## src/rtl/pipeline_hazard_ctrl_pkg.sv

```systemverilog
// Shared definitions for the uDLX pipeline hazard sequencer: FSM state encodings,
// default register address width and the stall/flush control bundle.
package pipeline_pkg;

    localparam int REG_ADDR_WIDTH_DEF = 5;

    typedef enum logic [1:0] {
        ST_RUN      = 2'b00,
        ST_MEM_WAIT = 2'b01,
        ST_ABORT    = 2'b10
    } state_e;

    typedef struct packed {
        logic pc_stall;
        logic if_id_stall;
        logic if_id_flush;
        logic id_ex_stall;
        logic id_ex_flush;
        logic ex_mem_stall;
        logic ex_mem_flush;
        logic mem_wb_flush;
        logic mem_err;
    } ctrl_t;

    // Bit order follows ctrl_t: pc, if_id s/f, id_ex s/f, ex_mem s/f, mem_wb f, err
    localparam ctrl_t CTRL_NONE      = ctrl_t'(9'b000000000);
    localparam ctrl_t CTRL_MEM_STALL = ctrl_t'(9'b110101010);
    localparam ctrl_t CTRL_BRANCH    = ctrl_t'(9'b001010100);
    localparam ctrl_t CTRL_LOAD_USE  = ctrl_t'(9'b110010000);
    localparam ctrl_t CTRL_ABORT     = ctrl_t'(9'b000000011);

endpackage

```

## src/rtl/pipeline_hazard_ctrl_if.sv

```systemverilog
// Pipeline-side control bundle of the hazard sequencer: hazard/memory/branch status
// from the datapath and stall/flush commands back to the pipeline registers.
interface pipeline_hazard_ctrl_if
    import pipeline_pkg::*;
#(
    parameter int REG_ADDR_WIDTH = REG_ADDR_WIDTH_DEF,
    parameter int CNT_WIDTH      = 16
);
    logic [REG_ADDR_WIDTH-1:0] id_rs_addr_in;
    logic [REG_ADDR_WIDTH-1:0] id_rt_addr_in;
    logic                      id_rs_used_in;
    logic                      id_rt_used_in;
    logic                      ex_load_in;
    logic [REG_ADDR_WIDTH-1:0] ex_wr_addr_in;
    logic                      mem_req_in;
    logic                      mem_ack_in;
    logic                      branch_taken_in;
    logic                      stall_cnt_clr_in;
    logic                      pc_stall_out;
    logic                      if_id_stall_out;
    logic                      if_id_flush_out;
    logic                      id_ex_stall_out;
    logic                      id_ex_flush_out;
    logic                      ex_mem_stall_out;
    logic                      ex_mem_flush_out;
    logic                      mem_wb_flush_out;
    logic                      mem_err_out;
    logic [CNT_WIDTH-1:0]      stall_count_out;
    logic [1:0]                state_out;

    modport master (
        output id_rs_addr_in, id_rt_addr_in, id_rs_used_in, id_rt_used_in,
               ex_load_in, ex_wr_addr_in, mem_req_in, mem_ack_in,
               branch_taken_in, stall_cnt_clr_in,
        input  pc_stall_out, if_id_stall_out, if_id_flush_out, id_ex_stall_out,
               id_ex_flush_out, ex_mem_stall_out, ex_mem_flush_out,
               mem_wb_flush_out, mem_err_out, stall_count_out, state_out
    );

    modport slave (
        input  id_rs_addr_in, id_rt_addr_in, id_rs_used_in, id_rt_used_in,
               ex_load_in, ex_wr_addr_in, mem_req_in, mem_ack_in,
               branch_taken_in, stall_cnt_clr_in,
        output pc_stall_out, if_id_stall_out, if_id_flush_out, id_ex_stall_out,
               id_ex_flush_out, ex_mem_stall_out, ex_mem_flush_out,
               mem_wb_flush_out, mem_err_out, stall_count_out, state_out
    );

endinterface

```

## src/rtl/pipeline_hazard_ctrl_hazard_detect.sv

```systemverilog
// Combinational load-use compare between the load in EX and the sources read in ID.
// Register 0 is hard-wired, so a load targeting it never creates a hazard.
module hazard_detect #(
    parameter int ADDR_WIDTH = 5
) (
    input  logic                  ex_load_in,
    input  logic [ADDR_WIDTH-1:0] ex_wr_addr_in,
    input  logic [ADDR_WIDTH-1:0] rs_addr_in,
    input  logic                  rs_used_in,
    input  logic [ADDR_WIDTH-1:0] rt_addr_in,
    input  logic                  rt_used_in,
    output logic                  hazard_out
);

    // Match either used source against the load destination
    always_comb begin
        hazard_out = 1'b0;
        if (ex_load_in && (ex_wr_addr_in != {ADDR_WIDTH{1'b0}})) begin
            hazard_out = (rs_used_in && (rs_addr_in == ex_wr_addr_in)) ||
                         (rt_used_in && (rt_addr_in == ex_wr_addr_in));
        end else begin
            hazard_out = 1'b0;
        end
    end

endmodule

```

## src/rtl/pipeline_hazard_ctrl.sv

```systemverilog
// Central stall/flush sequencer for the uDLX 5-stage pipeline: memory wait states with a
// timeout watchdog, taken-branch flushes and load-use stalls, plus a stall-cycle counter.
module pipeline_hazard_ctrl
    import pipeline_pkg::*;
#(
    parameter int REG_ADDR_WIDTH = REG_ADDR_WIDTH_DEF,
    parameter int MEM_TIMEOUT    = 16,
    parameter int CNT_WIDTH      = 16
) (
    input  logic                  clk,
    input  logic                  rst_n,
    pipeline_hazard_ctrl_if.slave bus
);

    localparam int                WAIT_W    = $clog2(MEM_TIMEOUT);
    localparam logic [WAIT_W-1:0] WAIT_ONE  = WAIT_W'(1);
    localparam logic [WAIT_W-1:0] WAIT_LAST = WAIT_W'(MEM_TIMEOUT - 1);
    localparam logic [CNT_WIDTH-1:0] CNT_MAX = {CNT_WIDTH{1'b1}};

    state_e                state_r;
    state_e                state_nxt_s;
    logic [WAIT_W-1:0]     wait_cnt_r;
    logic [WAIT_W-1:0]     wait_cnt_nxt_s;
    logic [WAIT_W-1:0]     wait_cnt_inc_s;
    logic [CNT_WIDTH-1:0]  stall_cnt_r;
    logic                  load_use_s;
    logic                  mem_stall_s;
    ctrl_t                 ctrl_dec_s;
    ctrl_t                 ctrl_out_s;

    hazard_detect #(
        .ADDR_WIDTH (REG_ADDR_WIDTH)
    ) u_hazard_detect (
        .ex_load_in    (bus.ex_load_in),
        .ex_wr_addr_in (bus.ex_wr_addr_in),
        .rs_addr_in    (bus.id_rs_addr_in),
        .rs_used_in    (bus.id_rs_used_in),
        .rt_addr_in    (bus.id_rt_addr_in),
        .rt_used_in    (bus.id_rt_used_in),
        .hazard_out    (load_use_s)
    );

    assign mem_stall_s    = bus.mem_req_in && !bus.mem_ack_in;
    assign wait_cnt_inc_s = wait_cnt_r + WAIT_ONE;

    // Next-state and control decode; memory stall outranks branch, branch outranks load-use
    always_comb begin
        state_nxt_s    = state_r;
        wait_cnt_nxt_s = wait_cnt_r;
        ctrl_dec_s     = CTRL_NONE;
        case (state_r)
            ST_RUN: begin
                if (mem_stall_s) begin
                    ctrl_dec_s     = CTRL_MEM_STALL;
                    wait_cnt_nxt_s = WAIT_ONE;
                    state_nxt_s    = (WAIT_ONE == WAIT_LAST) ? ST_ABORT : ST_MEM_WAIT;
                end else if (bus.branch_taken_in) begin
                    ctrl_dec_s = CTRL_BRANCH;
                end else if (load_use_s) begin
                    ctrl_dec_s = CTRL_LOAD_USE;
                end else begin
                    ctrl_dec_s = CTRL_NONE;
                end
            end
            ST_MEM_WAIT: begin
                if (bus.mem_ack_in) begin
                    ctrl_dec_s     = CTRL_NONE;
                    wait_cnt_nxt_s = {WAIT_W{1'b0}};
                    state_nxt_s    = ST_RUN;
                end else begin
                    ctrl_dec_s     = CTRL_MEM_STALL;
                    wait_cnt_nxt_s = wait_cnt_inc_s;
                    state_nxt_s    = (wait_cnt_inc_s == WAIT_LAST) ? ST_ABORT : ST_MEM_WAIT;
                end
            end
            ST_ABORT: begin
                // Pipeline advances, but the faulted access must not write back
                ctrl_dec_s     = CTRL_ABORT;
                wait_cnt_nxt_s = {WAIT_W{1'b0}};
                state_nxt_s    = ST_RUN;
            end
            default: begin
                ctrl_dec_s     = CTRL_NONE;
                wait_cnt_nxt_s = {WAIT_W{1'b0}};
                state_nxt_s    = ST_RUN;
            end
        endcase
    end

    // Force every control output quiet while reset is held
    always_comb begin
        ctrl_out_s = CTRL_NONE;
        if (!rst_n) begin
            ctrl_out_s = CTRL_NONE;
        end else begin
            ctrl_out_s = ctrl_dec_s;
        end
    end

    // FSM state and watchdog counter
    always_ff @(posedge clk or negedge rst_n) begin
        if (!rst_n) begin
            state_r    <= ST_RUN;
            wait_cnt_r <= {WAIT_W{1'b0}};
        end else begin
            state_r    <= state_nxt_s;
            wait_cnt_r <= wait_cnt_nxt_s;
        end
    end

    // Saturating stall-cycle counter; clear beats increment
    always_ff @(posedge clk or negedge rst_n) begin
        if (!rst_n) begin
            stall_cnt_r <= {CNT_WIDTH{1'b0}};
        end else if (bus.stall_cnt_clr_in) begin
            stall_cnt_r <= {CNT_WIDTH{1'b0}};
        end else if (ctrl_out_s.pc_stall && (stall_cnt_r != CNT_MAX)) begin
            stall_cnt_r <= stall_cnt_r + {{(CNT_WIDTH-1){1'b0}}, 1'b1};
        end else begin
            stall_cnt_r <= stall_cnt_r;
        end
    end

    assign bus.pc_stall_out     = ctrl_out_s.pc_stall;
    assign bus.if_id_stall_out  = ctrl_out_s.if_id_stall;
    assign bus.if_id_flush_out  = ctrl_out_s.if_id_flush;
    assign bus.id_ex_stall_out  = ctrl_out_s.id_ex_stall;
    assign bus.id_ex_flush_out  = ctrl_out_s.id_ex_flush;
    assign bus.ex_mem_stall_out = ctrl_out_s.ex_mem_stall;
    assign bus.ex_mem_flush_out = ctrl_out_s.ex_mem_flush;
    assign bus.mem_wb_flush_out = ctrl_out_s.mem_wb_flush;
    assign bus.mem_err_out      = ctrl_out_s.mem_err;
    assign bus.stall_count_out  = stall_cnt_r;
    assign bus.state_out        = state_r;

endmodule

```

## src/flat_wrapper.sv

```systemverilog
// flat-port wrapper written by rule: the top's interface ports become plain ports
module pipeline_hazard_ctrl_flat import pipeline_pkg::*;
#(
    parameter int REG_ADDR_WIDTH = REG_ADDR_WIDTH_DEF,
    parameter int MEM_TIMEOUT    = 16,
    parameter int CNT_WIDTH      = 16
)
  (clk, rst_n, bus_id_rs_addr_in, bus_id_rt_addr_in, bus_id_rs_used_in, bus_id_rt_used_in, bus_ex_load_in, bus_ex_wr_addr_in, bus_mem_req_in, bus_mem_ack_in, bus_branch_taken_in, bus_stall_cnt_clr_in, bus_pc_stall_out, bus_if_id_stall_out, bus_if_id_flush_out, bus_id_ex_stall_out, bus_id_ex_flush_out, bus_ex_mem_stall_out, bus_ex_mem_flush_out, bus_mem_wb_flush_out, bus_mem_err_out, bus_stall_count_out, bus_state_out);
  pipeline_hazard_ctrl_if #(.REG_ADDR_WIDTH(REG_ADDR_WIDTH), .CNT_WIDTH(CNT_WIDTH)) bus_i ();
  input  logic clk;
  input  logic rst_n;
  input wire logic [$bits(bus_i.id_rs_addr_in)-1:0] bus_id_rs_addr_in;
  input wire logic [$bits(bus_i.id_rt_addr_in)-1:0] bus_id_rt_addr_in;
  input wire logic [$bits(bus_i.id_rs_used_in)-1:0] bus_id_rs_used_in;
  input wire logic [$bits(bus_i.id_rt_used_in)-1:0] bus_id_rt_used_in;
  input wire logic [$bits(bus_i.ex_load_in)-1:0] bus_ex_load_in;
  input wire logic [$bits(bus_i.ex_wr_addr_in)-1:0] bus_ex_wr_addr_in;
  input wire logic [$bits(bus_i.mem_req_in)-1:0] bus_mem_req_in;
  input wire logic [$bits(bus_i.mem_ack_in)-1:0] bus_mem_ack_in;
  input wire logic [$bits(bus_i.branch_taken_in)-1:0] bus_branch_taken_in;
  input wire logic [$bits(bus_i.stall_cnt_clr_in)-1:0] bus_stall_cnt_clr_in;
  output wire logic [$bits(bus_i.pc_stall_out)-1:0] bus_pc_stall_out;
  output wire logic [$bits(bus_i.if_id_stall_out)-1:0] bus_if_id_stall_out;
  output wire logic [$bits(bus_i.if_id_flush_out)-1:0] bus_if_id_flush_out;
  output wire logic [$bits(bus_i.id_ex_stall_out)-1:0] bus_id_ex_stall_out;
  output wire logic [$bits(bus_i.id_ex_flush_out)-1:0] bus_id_ex_flush_out;
  output wire logic [$bits(bus_i.ex_mem_stall_out)-1:0] bus_ex_mem_stall_out;
  output wire logic [$bits(bus_i.ex_mem_flush_out)-1:0] bus_ex_mem_flush_out;
  output wire logic [$bits(bus_i.mem_wb_flush_out)-1:0] bus_mem_wb_flush_out;
  output wire logic [$bits(bus_i.mem_err_out)-1:0] bus_mem_err_out;
  output wire logic [$bits(bus_i.stall_count_out)-1:0] bus_stall_count_out;
  output wire logic [$bits(bus_i.state_out)-1:0] bus_state_out;
  assign bus_i.id_rs_addr_in = bus_id_rs_addr_in;
  assign bus_i.id_rt_addr_in = bus_id_rt_addr_in;
  assign bus_i.id_rs_used_in = bus_id_rs_used_in;
  assign bus_i.id_rt_used_in = bus_id_rt_used_in;
  assign bus_i.ex_load_in = bus_ex_load_in;
  assign bus_i.ex_wr_addr_in = bus_ex_wr_addr_in;
  assign bus_i.mem_req_in = bus_mem_req_in;
  assign bus_i.mem_ack_in = bus_mem_ack_in;
  assign bus_i.branch_taken_in = bus_branch_taken_in;
  assign bus_i.stall_cnt_clr_in = bus_stall_cnt_clr_in;
  assign bus_pc_stall_out = bus_i.pc_stall_out;
  assign bus_if_id_stall_out = bus_i.if_id_stall_out;
  assign bus_if_id_flush_out = bus_i.if_id_flush_out;
  assign bus_id_ex_stall_out = bus_i.id_ex_stall_out;
  assign bus_id_ex_flush_out = bus_i.id_ex_flush_out;
  assign bus_ex_mem_stall_out = bus_i.ex_mem_stall_out;
  assign bus_ex_mem_flush_out = bus_i.ex_mem_flush_out;
  assign bus_mem_wb_flush_out = bus_i.mem_wb_flush_out;
  assign bus_mem_err_out = bus_i.mem_err_out;
  assign bus_stall_count_out = bus_i.stall_count_out;
  assign bus_state_out = bus_i.state_out;
  pipeline_hazard_ctrl #(.REG_ADDR_WIDTH(REG_ADDR_WIDTH), .MEM_TIMEOUT(MEM_TIMEOUT), .CNT_WIDTH(CNT_WIDTH)) u_core (.clk(clk), .rst_n(rst_n), .bus(bus_i));
endmodule
```

## config.mk

```make
export PLATFORM = ihp-sg13g2
export DESIGN_NAME = pipeline_hazard_ctrl_flat
export DESIGN_NICKNAME = d
export VERILOG_FILES = /design/src/rtl/pipeline_hazard_ctrl_pkg.sv /design/src/rtl/pipeline_hazard_ctrl_if.sv /design/src/rtl/pipeline_hazard_ctrl_hazard_detect.sv /design/src/rtl/pipeline_hazard_ctrl.sv /design/src/flat_wrapper.sv
export SDC_FILE = /design/constraint.sdc
export NUM_CORES = 1
export LEC_CHECK = 0
export ABC_AREA = 1
export BUFFER_PORTS_ARGS = -buffer_cell sg13g2_buf_4
export CAP_MARGIN = 20
export CORE_MARGIN = 30
export CORE_UTILIZATION = 45
export CTS_CLUSTER_DIAMETER = 60
export DETAILED_ROUTE_END_ITERATION = 10
export MAX_ROUTING_LAYER = Metal4
export PLACE_DENSITY = 0.82
export SLEW_MARGIN = 20
export SYNTH_ARGS = -nofsm -noshare
export SYNTH_HDL_FRONTEND = slang
export SYNTH_SLANG_ARGS = --single-unit
```

## constraint.sdc

```tcl
create_clock -name clk -period 2.1 [get_ports clk]
set_input_delay 0.21 -clock clk [delete_from_list [all_inputs] [get_ports clk]]
set_output_delay 0.21 -clock clk [all_outputs]
set_load 0.02 [all_outputs]
```

==> out/results.ini, run 1 <==
[sta]
drv_slew = 0
relSlewSlack_pct = 89.6
tightest_slew_ns = 0.261
setup_violations = 0
rsz0062_at_grt = no
period_needed_ns = 1.90
fanout_violations = 0
timing.final.crit_share_pct = 90.4
hold_violations = 0
final.setup.tns_ns = 0
fmax_ghz = 0.527
skew_ns = 0.00359

[finish]
syn_to_final_growth_pct = 31.6
finalNetCount = 291
most-common-layout-cells = buf_4, nand2_1, inv_1
fin_util_pct = 62.9
antenna_cells = 0
drive_gt1_share_pct = 23.2
final_common_cell = buf_4
finish.instance_area_um2 = 3400

[drt]
drc = 0
wl_metal4_um = 37
vias = 1428
dr.pass1.iters = 4
wl_metal2_mm = 3.78
detail-route-antenna-nets = 0
wl_per_cell_um = 22.3
wl_mm = 5.96
drt_iter0_markers = 30
metal3_length_mm = 2.15
vias_per_cell = 5.35

[logic_synthesis]
synth_cells = 208
synth_top_area_share_pct = 41.7
yosys_warnings = 1
ys_ff_latch = 22
synthTopCellsByArea = dfrbpq_1, nand2_1, nor2_1
synth.avg_cell_area_um2 = 12.4
yosysTopAreaCell = dfrbpq_1
netlist_area_um2 = 2590
ys_seq_area_share_pct = 41.7
ys_types = 21
syn_nets = 232

[setup_path]
critPathArrivalTime_ns = 1.97
end_kind = register
critPathKind = register to register
r2r_start = u_core.bus.stall_count_out[0]
cp-start-kind = register
critPathRequiredTime_ns = 2.17
worstSetupStartpoint = u_core.bus.stall_count_out[0]
crit_fanout = 8

[worst_hold_path]
hold_class = input pin to register
min-delay-start = bus_mem_ack_in

[die]
dieArea_um2 = 18400
start_util_pct = 47.8
io_pins = 51
die_w_um = 136
tap_cells = 0
fp.dieH_um = 136
core_um2 = 5410
fp-row-count = 19

[place]
dp_hpwl_mm = 5.11
io_buffers = 50
post_dp_cell_area_um2 = 3320
globalplace.congestion = 0.580

[global_routing]
overflow = 0
grt_pass1_wl_mm = 9.31
antenna_found_initial = 0
grt_max_degree = 9
track_usage_pct = 6.28
grt_pass1_vias = 1500

[job]
max-cap-violations = 0

[power_and_ir_drop]
p_leak_nw = 141
peakVddDrop_v = 0.00284
power_density_nw_per_um2 = 266
total_power_mw = 0.906

[clock_network]
cts_setup_buffers = 0
htreeDepth = 2
clk_latency_ns = 0.19
cts_resized = 0
clk_pin_slew_ns = 0.04
cts.sinks = 22
clock_path_buffers = 2
holdBufCountCts = 0
numCtsBuffers = 5
cts_root_buffer = buf_4
cts_tree = built

[status]
status = finished clean

[layout make-up]
cell class	count	area, µm²
fill	324	2010
sequential	22	1080
multi-input combinational	143	1250
clock buffer	5	72.6
clock inverter	2	10.9
inverter	35	191
timing repair buffer	60	800
[worst paths after layout]
kind / endpoint / depth (start not counted) / slack [ns]
worst min register to register: u_core.wait_cnt_r[1] / 2 / 0.30
worst min-delay path: u_core.bus.state_out[1] / 3 / 0.25
worst max register to register: u_core.bus.stall_count_out[13] / 12 / 0.20
min in group asynchronous: u_core.bus.stall_count_out[12] / 2 / 0.44
worst max-delay path: u_core.bus.stall_count_out[13] / 12 / 0.20
max in group asynchronous: u_core.wait_cnt_r[0] / 3 / 1.36
[registers in the layout, summed over array words and instances (netlist names)]
signal,flops
u_core.wait_cnt_r,4
u_core.bus.state_out,2
u_core.bus.stall_count_out,16
[cell families (layout without fill, tap and decap cells)]
| group | after synthesis | count (layout) | share of synthesized area [%] |
|---|---|---|---|
| simple gates | 127 | 127 | 41.5 |
| compound gates | 11 | 11 | 4.00 |
| buf+inv | 43 | 102 | 9.97 |
| flops | 22 | 22 | 41.7 |
| xor+xnor | 5 | 5 | 2.81 |
[stage by stage]
step                      setup WS (ns)  instances  hold slack, ns
after floorplan                   0.429        208           0.280
after global placement            0.356        260           0.292
after detailed placement          0.235        260           0.295
after CTS                         0.208        267           0.251
after global routing             0.0335        267           0.254
final                             0.201        267           0.254
[report_power, final]
group / total (mW) / switching (mW) / internal [mW]
Clock: 0.182 / 0.0913 / 0.0906
Combinational: 0.124 / 0.0664 / 0.0579
Sequential: 0.600 / 0.0102 / 0.590
[metal layers]
layer	vias up	part of all wire (%)	track usage, %
Metal1	800	-	-
Metal2	618	63	12.7
Metal3	10	36	6.17
Metal4	0	0.62	0
Metal5	-	0	-
[Yosys cell counts]
cell type   n
buf_1       6
nand3_1    19
nor3_2      3
o21ai_1     5
buf_2       1
buf_4       1
nor3_1     19
inv_1      35
nor2_1     27
nand2_2     3
a21oi_1     4
nand2b_1    2
dfrbpq_1   22
nand2_1    40
nor2b_1     3
nand4_1     5
xor2_1      3
nor4_1      4
a22oi_1     2
xnor2_1     2
and2_1      2
[worst max-delay path, cell delays in order, from the launching register on]
cell	delay (ns)
dfrbpq_1	0.23
nand2_2	0.09
nor3_2	0.13
nand4_1	0.20
nor3_2	0.17
nand4_1	0.24
nor3_2	0.15
nand3_1	0.15
nand2_2	0.08
nand2_2	0.11
buf_2	0.14
nand2_1	0.05
nand2_1	0.05
Note: power is estimated with default switching activity, not from simulation.
==> run 2, diff against run 1 <==
--- a/config.mk
+++ b/config.mk
@@ -8,12 +8,14 @@
 export ABC_AREA = 1
 export BUFFER_PORTS_ARGS = -buffer_cell sg13g2_buf_4
 export CAP_MARGIN = 20
+export CELL_PAD_IN_SITES_DETAIL_PLACEMENT = 1
+export CELL_PAD_IN_SITES_GLOBAL_PLACEMENT = 1
 export CORE_MARGIN = 30
-export CORE_UTILIZATION = 45
+export CORE_UTILIZATION = 38
 export CTS_CLUSTER_DIAMETER = 60
 export DETAILED_ROUTE_END_ITERATION = 10
 export MAX_ROUTING_LAYER = Metal4
-export PLACE_DENSITY = 0.82
+export PLACE_DENSITY = 0.91
 export SLEW_MARGIN = 20
 export SYNTH_ARGS = -nofsm -noshare
 export SYNTH_HDL_FRONTEND = slang
==> run 2 against run 1 <==
Net effect:
- via count grew 8.8%
- setup slack got worse by 0.072 ns
- final cell count increased by 2.2%
- clock skew increased by 0.0035 ns
- sequential cell count is the same
- power is 1.4% higher
- clock-buffer cell count unchanged
- routed wire length is 20% higher
- fmax decreased by 3.7%
- non-clock buffer count up 6
- critical path depth unchanged
- critical endpoint is now u_core.bus.stall_count_out[12]
- highest routed layer unchanged
==> out/results.ini, run 2 (synthesized netlist as in run 1, its figures left out) <==
[sta]
hold_violations = 0
fanout_violations = 0
drv_slew = 0
tightest_slew_ns = 0.262
setup_violations = 0
fmax_ghz = 0.507
relSlewSlack_pct = 89.6
post-route-worst-setup-slack_ns = 0.129
skew_ns = 0.00709
period_needed_ns = 1.97
timing.final.crit_share_pct = 93.9

[die]
core_um2 = 6520
fp.dieH_um = 142
fp-row-count = 21
start_util_pct = 39.7
die_w_um = 142
tap_cells = 0
dieArea_um2 = 20300
io_pins = 51

[drt]
dr.pass1.iters = 4
vias = 1554
drt_iter0_markers = 65
drc = 0
wl_per_cell_um = 26.2
detail-route-antenna-nets = 0
vias_per_cell = 5.69
wl_mm = 7.15

[finish]
finalNetCount = 297
final_cells = 273
most-common-layout-cells = buf_4, nand2_1, inv_1
antenna_cells = 0
syn_to_final_growth_pct = 33.3
finish.instance_area_um2 = 3450
fin_util_pct = 52.9
final_common_cell = buf_4
drive_gt1_share_pct = 23.1
largest_reg_flops = 16

[power_and_ir_drop]
p_clk_share_pct = 20.5
peakVddDrop_v = 0.00357
combPwrFrac_pct = 14.0
power_density_nw_per_um2 = 266
switching_share_pct = 19.5
p_leak_nw = 179
total_power_mw = 0.919
p_seq_share_pct = 65.5
switching_power_mw = 0.179
p_int_mw = 0.739

[clock_network]
holdBufCountCts = 0
cts.sinks = 22
numCtsBuffers = 5
clock_path_buffers = 2
clk_latency_ns = 0.20
cts_tree = built
htreeDepth = 2
cts_root_buffer = buf_4
clk_pin_slew_ns = 0.05

[status]
status = finished clean

[setup_path]
critPathRequiredTime_ns = 2.18
end_kind = register
crit_fanout = 5
critPathKind = register to register
cp-start-kind = register
critPathArrivalTime_ns = 2.06

[global_routing]
grt_pass1_vias = 1563
antenna_found_initial = 0
track_usage_pct = 6.58
grt_max_degree = 9
overflow = 0
grt_pass1_wl_mm = 10.6

[place]
dpl_worst_slack_ns = 0.133
io_buffers = 50
post_dp_cell_area_um2 = 3320
globalplace.congestion = 0.574
dp.cells = 260
dp_hpwl_mm = 6.04

[job]
max-cap-violations = 0

[worst_hold_path]
hold_class = input pin to asynchronous set/reset pin

==> run 2: metrics by stage <==
stage               TNS [ns]  hold WS (ns)
finish                     0         0.221
detailed placement         0         0.301
global route          -0.617         0.217
global placement           0         0.300
CTS                        0         0.221
floorplan                  0         0.280
==> run 2: path summary, 6_finish.rpt <==
kind                                                        to  slack (ns)                          start  cells after the start
worst max-delay path            u_core.bus.stall_count_out[12]        0.13  u_core.bus.stall_count_out[0]                     12
worst min-delay path                      u_core.wait_cnt_r[0]        0.22                          rst_n                      1
worst max register to register  u_core.bus.stall_count_out[12]        0.13  u_core.bus.stall_count_out[0]                     12
worst min register to register            u_core.wait_cnt_r[2]        0.31           u_core.wait_cnt_r[2]                      2
max in group asynchronous       u_core.bus.stall_count_out[15]        1.41                          rst_n                      3
min in group clk                       u_core.bus.state_out[1]        0.25                 bus_mem_ack_in                      3
==> run 2: worst max-delay path: stages (launching register included) <==
cell,delay (ns)
dfrbpq_1,0.24
nand2_2,0.09
nor3_2,0.13
nand4_1,0.22
nor3_2,0.19
nand4_1,0.25
nor3_2,0.18
nand3_1,0.16
nand2_2,0.08
nand2_2,0.09
buf_1,0.13
nand2_1,0.05
nand2_1,0.05
==> run 2: final cells by class <==
type | instances | area, µm²
sequential | 22 | 1080
clock buffer | 5 | 72.6
clock inverter | 2 | 10.9
timing repair buffer | 66 | 846
inverter | 35 | 191
multi-input combinational | 143 | 1250
fill | 501 | 3070
==> run 2: per-layer routing <==
| metal | track usage [%] | vias up | wire, µm |
|---|---|---|---|
| Metal5 | - | - | 0 |
| Metal3 | 6.01 | 17 | 2460 |
| Metal2 | 13.9 | 727 | 4580 |
| Metal4 | 0 | 0 | 110 |
| Metal1 | - | 810 | - |
==> run 2: power by group through the flow <==
stage	logic, mW	clock network [mW]	registers (mW)
3_5_place_dp	0.128	0	0.609
4_1_cts	0.128	0.193	0.602
6_report	0.129	0.188	0.601
2_1_floorplan	0.0569	0	0.609
3_3_place_gp	0.124	0	0.608
5_1_grt	0.141	0.205	0.603
==> run 2: what timing repair did <==
| item | CTS | global route |
|---|---|---|
| resized for setup | 0 | 2 |
| setup endpoints to repair | 0 | 12 |
| setup buffers | 0 | 6 |
==> run 3, diff against run 2 <==
--- a/config.mk
+++ b/config.mk
@@ -6,7 +6,7 @@
 export NUM_CORES = 1
 export LEC_CHECK = 0
 export ABC_AREA = 1
-export BUFFER_PORTS_ARGS = -buffer_cell sg13g2_buf_4
+export BUFFER_PORTS_ARGS = -buffer_cell sg13g2_buf_2
 export CAP_MARGIN = 20
 export CELL_PAD_IN_SITES_DETAIL_PLACEMENT = 1
 export CELL_PAD_IN_SITES_GLOBAL_PLACEMENT = 1
==> run 3 against run 2 <==
Net effect:
- largest power group unchanged
- register-to-register slack improved by 0.06 ns
- critical path type unchanged
- core utilization decreased by 4.7 points
- clock-buffer cell count unchanged
- final area decreased by 8.8%
- clock skew decreased by 0.0012 ns
- combinational power decreased by 15%
- first-iteration DRC count increased by 4.6%
- fmax increased by 2.9%
- critical endpoint is now u_core.bus.stall_count_out[3]
- clock power decreased by 2%
- power decreased by 2.5%
==> out/results.ini, run 3 (synthesized netlist as in run 1, its figures left out) <==
[finish]
fin_util_pct = 48.3
most-common-layout-cells = buf_2, nand2_1, inv_1
final_cells = 269
largest_reg_flops = 16
antenna_cells = 0
finalNetCount = 293
finish.instance_area_um2 = 3140
drive_gt1_share_pct = 23.0
syn_to_final_growth_pct = 21.6
fillers = 520
final_common_cell = buf_2

[sta]
period_needed_ns = 1.92
drv_slew = 0
holdWs_ns = 0.242
relSlewSlack_pct = 90.3
hold_violations = 0
setup_violations = 0
tightest_slew_ns = 0.244
fanout_violations = 0
fmax_ghz = 0.522
timing.final.crit_share_pct = 91.2
post-route-worst-setup-slack_ns = 0.184
final.setup.tns_ns = 0
skew_ns = 0.00585

[place]
io_buffers = 50
globalplace.congestion = 0.575
dpl_worst_slack_ns = 0.184
dp.cells = 260
post_dp_cell_area_um2 = 3050
dp_hpwl_mm = 5.62

[global_routing]
grt_max_degree = 9
antenna_found_initial = 0
grt_pass1_wl_mm = 9.94
track_usage_pct = 6.18
grt_pass1_vias = 1483
overflow = 0

[setup_path]
cp_cell_sequence = nand2_2, nor3_2, nand4_1, nor3_2, nand4_1, nor3_2, nand3_1, nand2_2, nand2_2, buf_2, nand2_1, nand2_1
reg2reg_to = u_core.bus.stall_count_out[3]
cp-start-kind = register
critPathArrivalTime_ns = 1.99
r2r_cells = 12
critPathRequiredTime_ns = 2.18
critPathKind = register to register
crit_fanout = 8
r2r_setup_slack_ns = 0.18
worstSetupStartpoint = u_core.bus.stall_count_out[0]
cpPeakStageDelay_ns = 0.24
crit_end = u_core.bus.stall_count_out[3]
r2r_start = u_core.bus.stall_count_out[0]
slowest_stage = dfrbpq_1
end_kind = register

[clock_network]
holdBufCountCts = 0
cts.sinks = 22
cts_root_buffer = buf_4
clk_latency_ns = 0.19
numCtsBuffers = 5
cts_tree = built
clk_pin_slew_ns = 0.04
htreeDepth = 2
clock_path_buffers = 2

[drt]
detail-route-antenna-nets = 0
drt_iter0_markers = 68
dr.pass1.iters = 4
drc = 0
wl_mm = 6.71
vias_per_cell = 5.35
vias = 1440
wl_per_cell_um = 25.0

[die]
dieArea_um2 = 20300
die_w_um = 142
core_um2 = 6520
fp-row-count = 21
fp.dieH_um = 142
tap_cells = 0
io_pins = 51
start_util_pct = 39.7

[power_and_ir_drop]
total_power_mw = 0.896
switching_share_pct = 19.3
combPwrFrac_pct = 12.3
p_leak_nw = 189
p_clk_share_pct = 20.5
p_seq_share_pct = 67.2
switching_power_mw = 0.173
p_int_mw = 0.722
peakVddDrop_v = 0.00202
power_density_nw_per_um2 = 285

[status]
status = finished clean

[job]
max-cap-violations = 0

[worst_hold_path]
hold_class = input pin to register

[run 3: power by group through the flow]
stage	Combinational, mW	Clock (mW)	Sequential (mW)
3_3_place_gp	0.109	0	0.608
2_1_floorplan	0.0569	0	0.609
6_report	0.110	0.184	0.602
5_1_grt	0.123	0.196	0.603
3_5_place_dp	0.111	0	0.609
4_1_cts	0.111	0.185	0.602
[run 3: timing repair]
item                                    in CTS  in global routing
gates resized for setup                      0                  0
setup buffers                                0                  2
endpoints found under the setup margin       0                  9
[run 3: layout make-up]
cell class / count / area, µm² / share of cell area (%)
clock buffers: 5 / 72.6 / 2.31
clock inverters: 2 / 10.9 / 0.346
inverters: 35 / 191 / 6.06
multi-input cells: 143 / 1250 / 39.8
flip-flops and latches: 22 / 1080 / 34.3
repair buffers: 62 / 543 / 17.3
[run 3: critical path, delay by kind of cell (launching register included)]
family,cells,cell delay [ns]
and+or+nand+nor,11,1.43
DFF,1,0.24
buffers and inverters,1,0.15
[run 3: metal layers]
layer,global-route usage (%),up-vias,wire (µm)
Metal1,-,797,-
Metal2,13.1,633,4370
Metal3,5.64,10,2310
Metal4,0,0,29
Metal5,-,-,0
[run 3: worst min-delay path by stage]
stage | end | depth (start not counted) | slack (ns) | startpoint
CTS | u_core.bus.state_out[1] | 3 | 0.24 | bus_mem_ack_in
floorplan | u_core.wait_cnt_r[1] | 2 | 0.28 | u_core.wait_cnt_r[1]
global placement | u_core.wait_cnt_r[1] | 2 | 0.30 | u_core.wait_cnt_r[1]
detailed placement | u_core.wait_cnt_r[2] | 2 | 0.30 | u_core.wait_cnt_r[2]
global route | u_core.bus.state_out[1] | 3 | 0.26 | bus_mem_ack_in
finish | u_core.bus.state_out[1] | 3 | 0.24 | bus_mem_ack_in
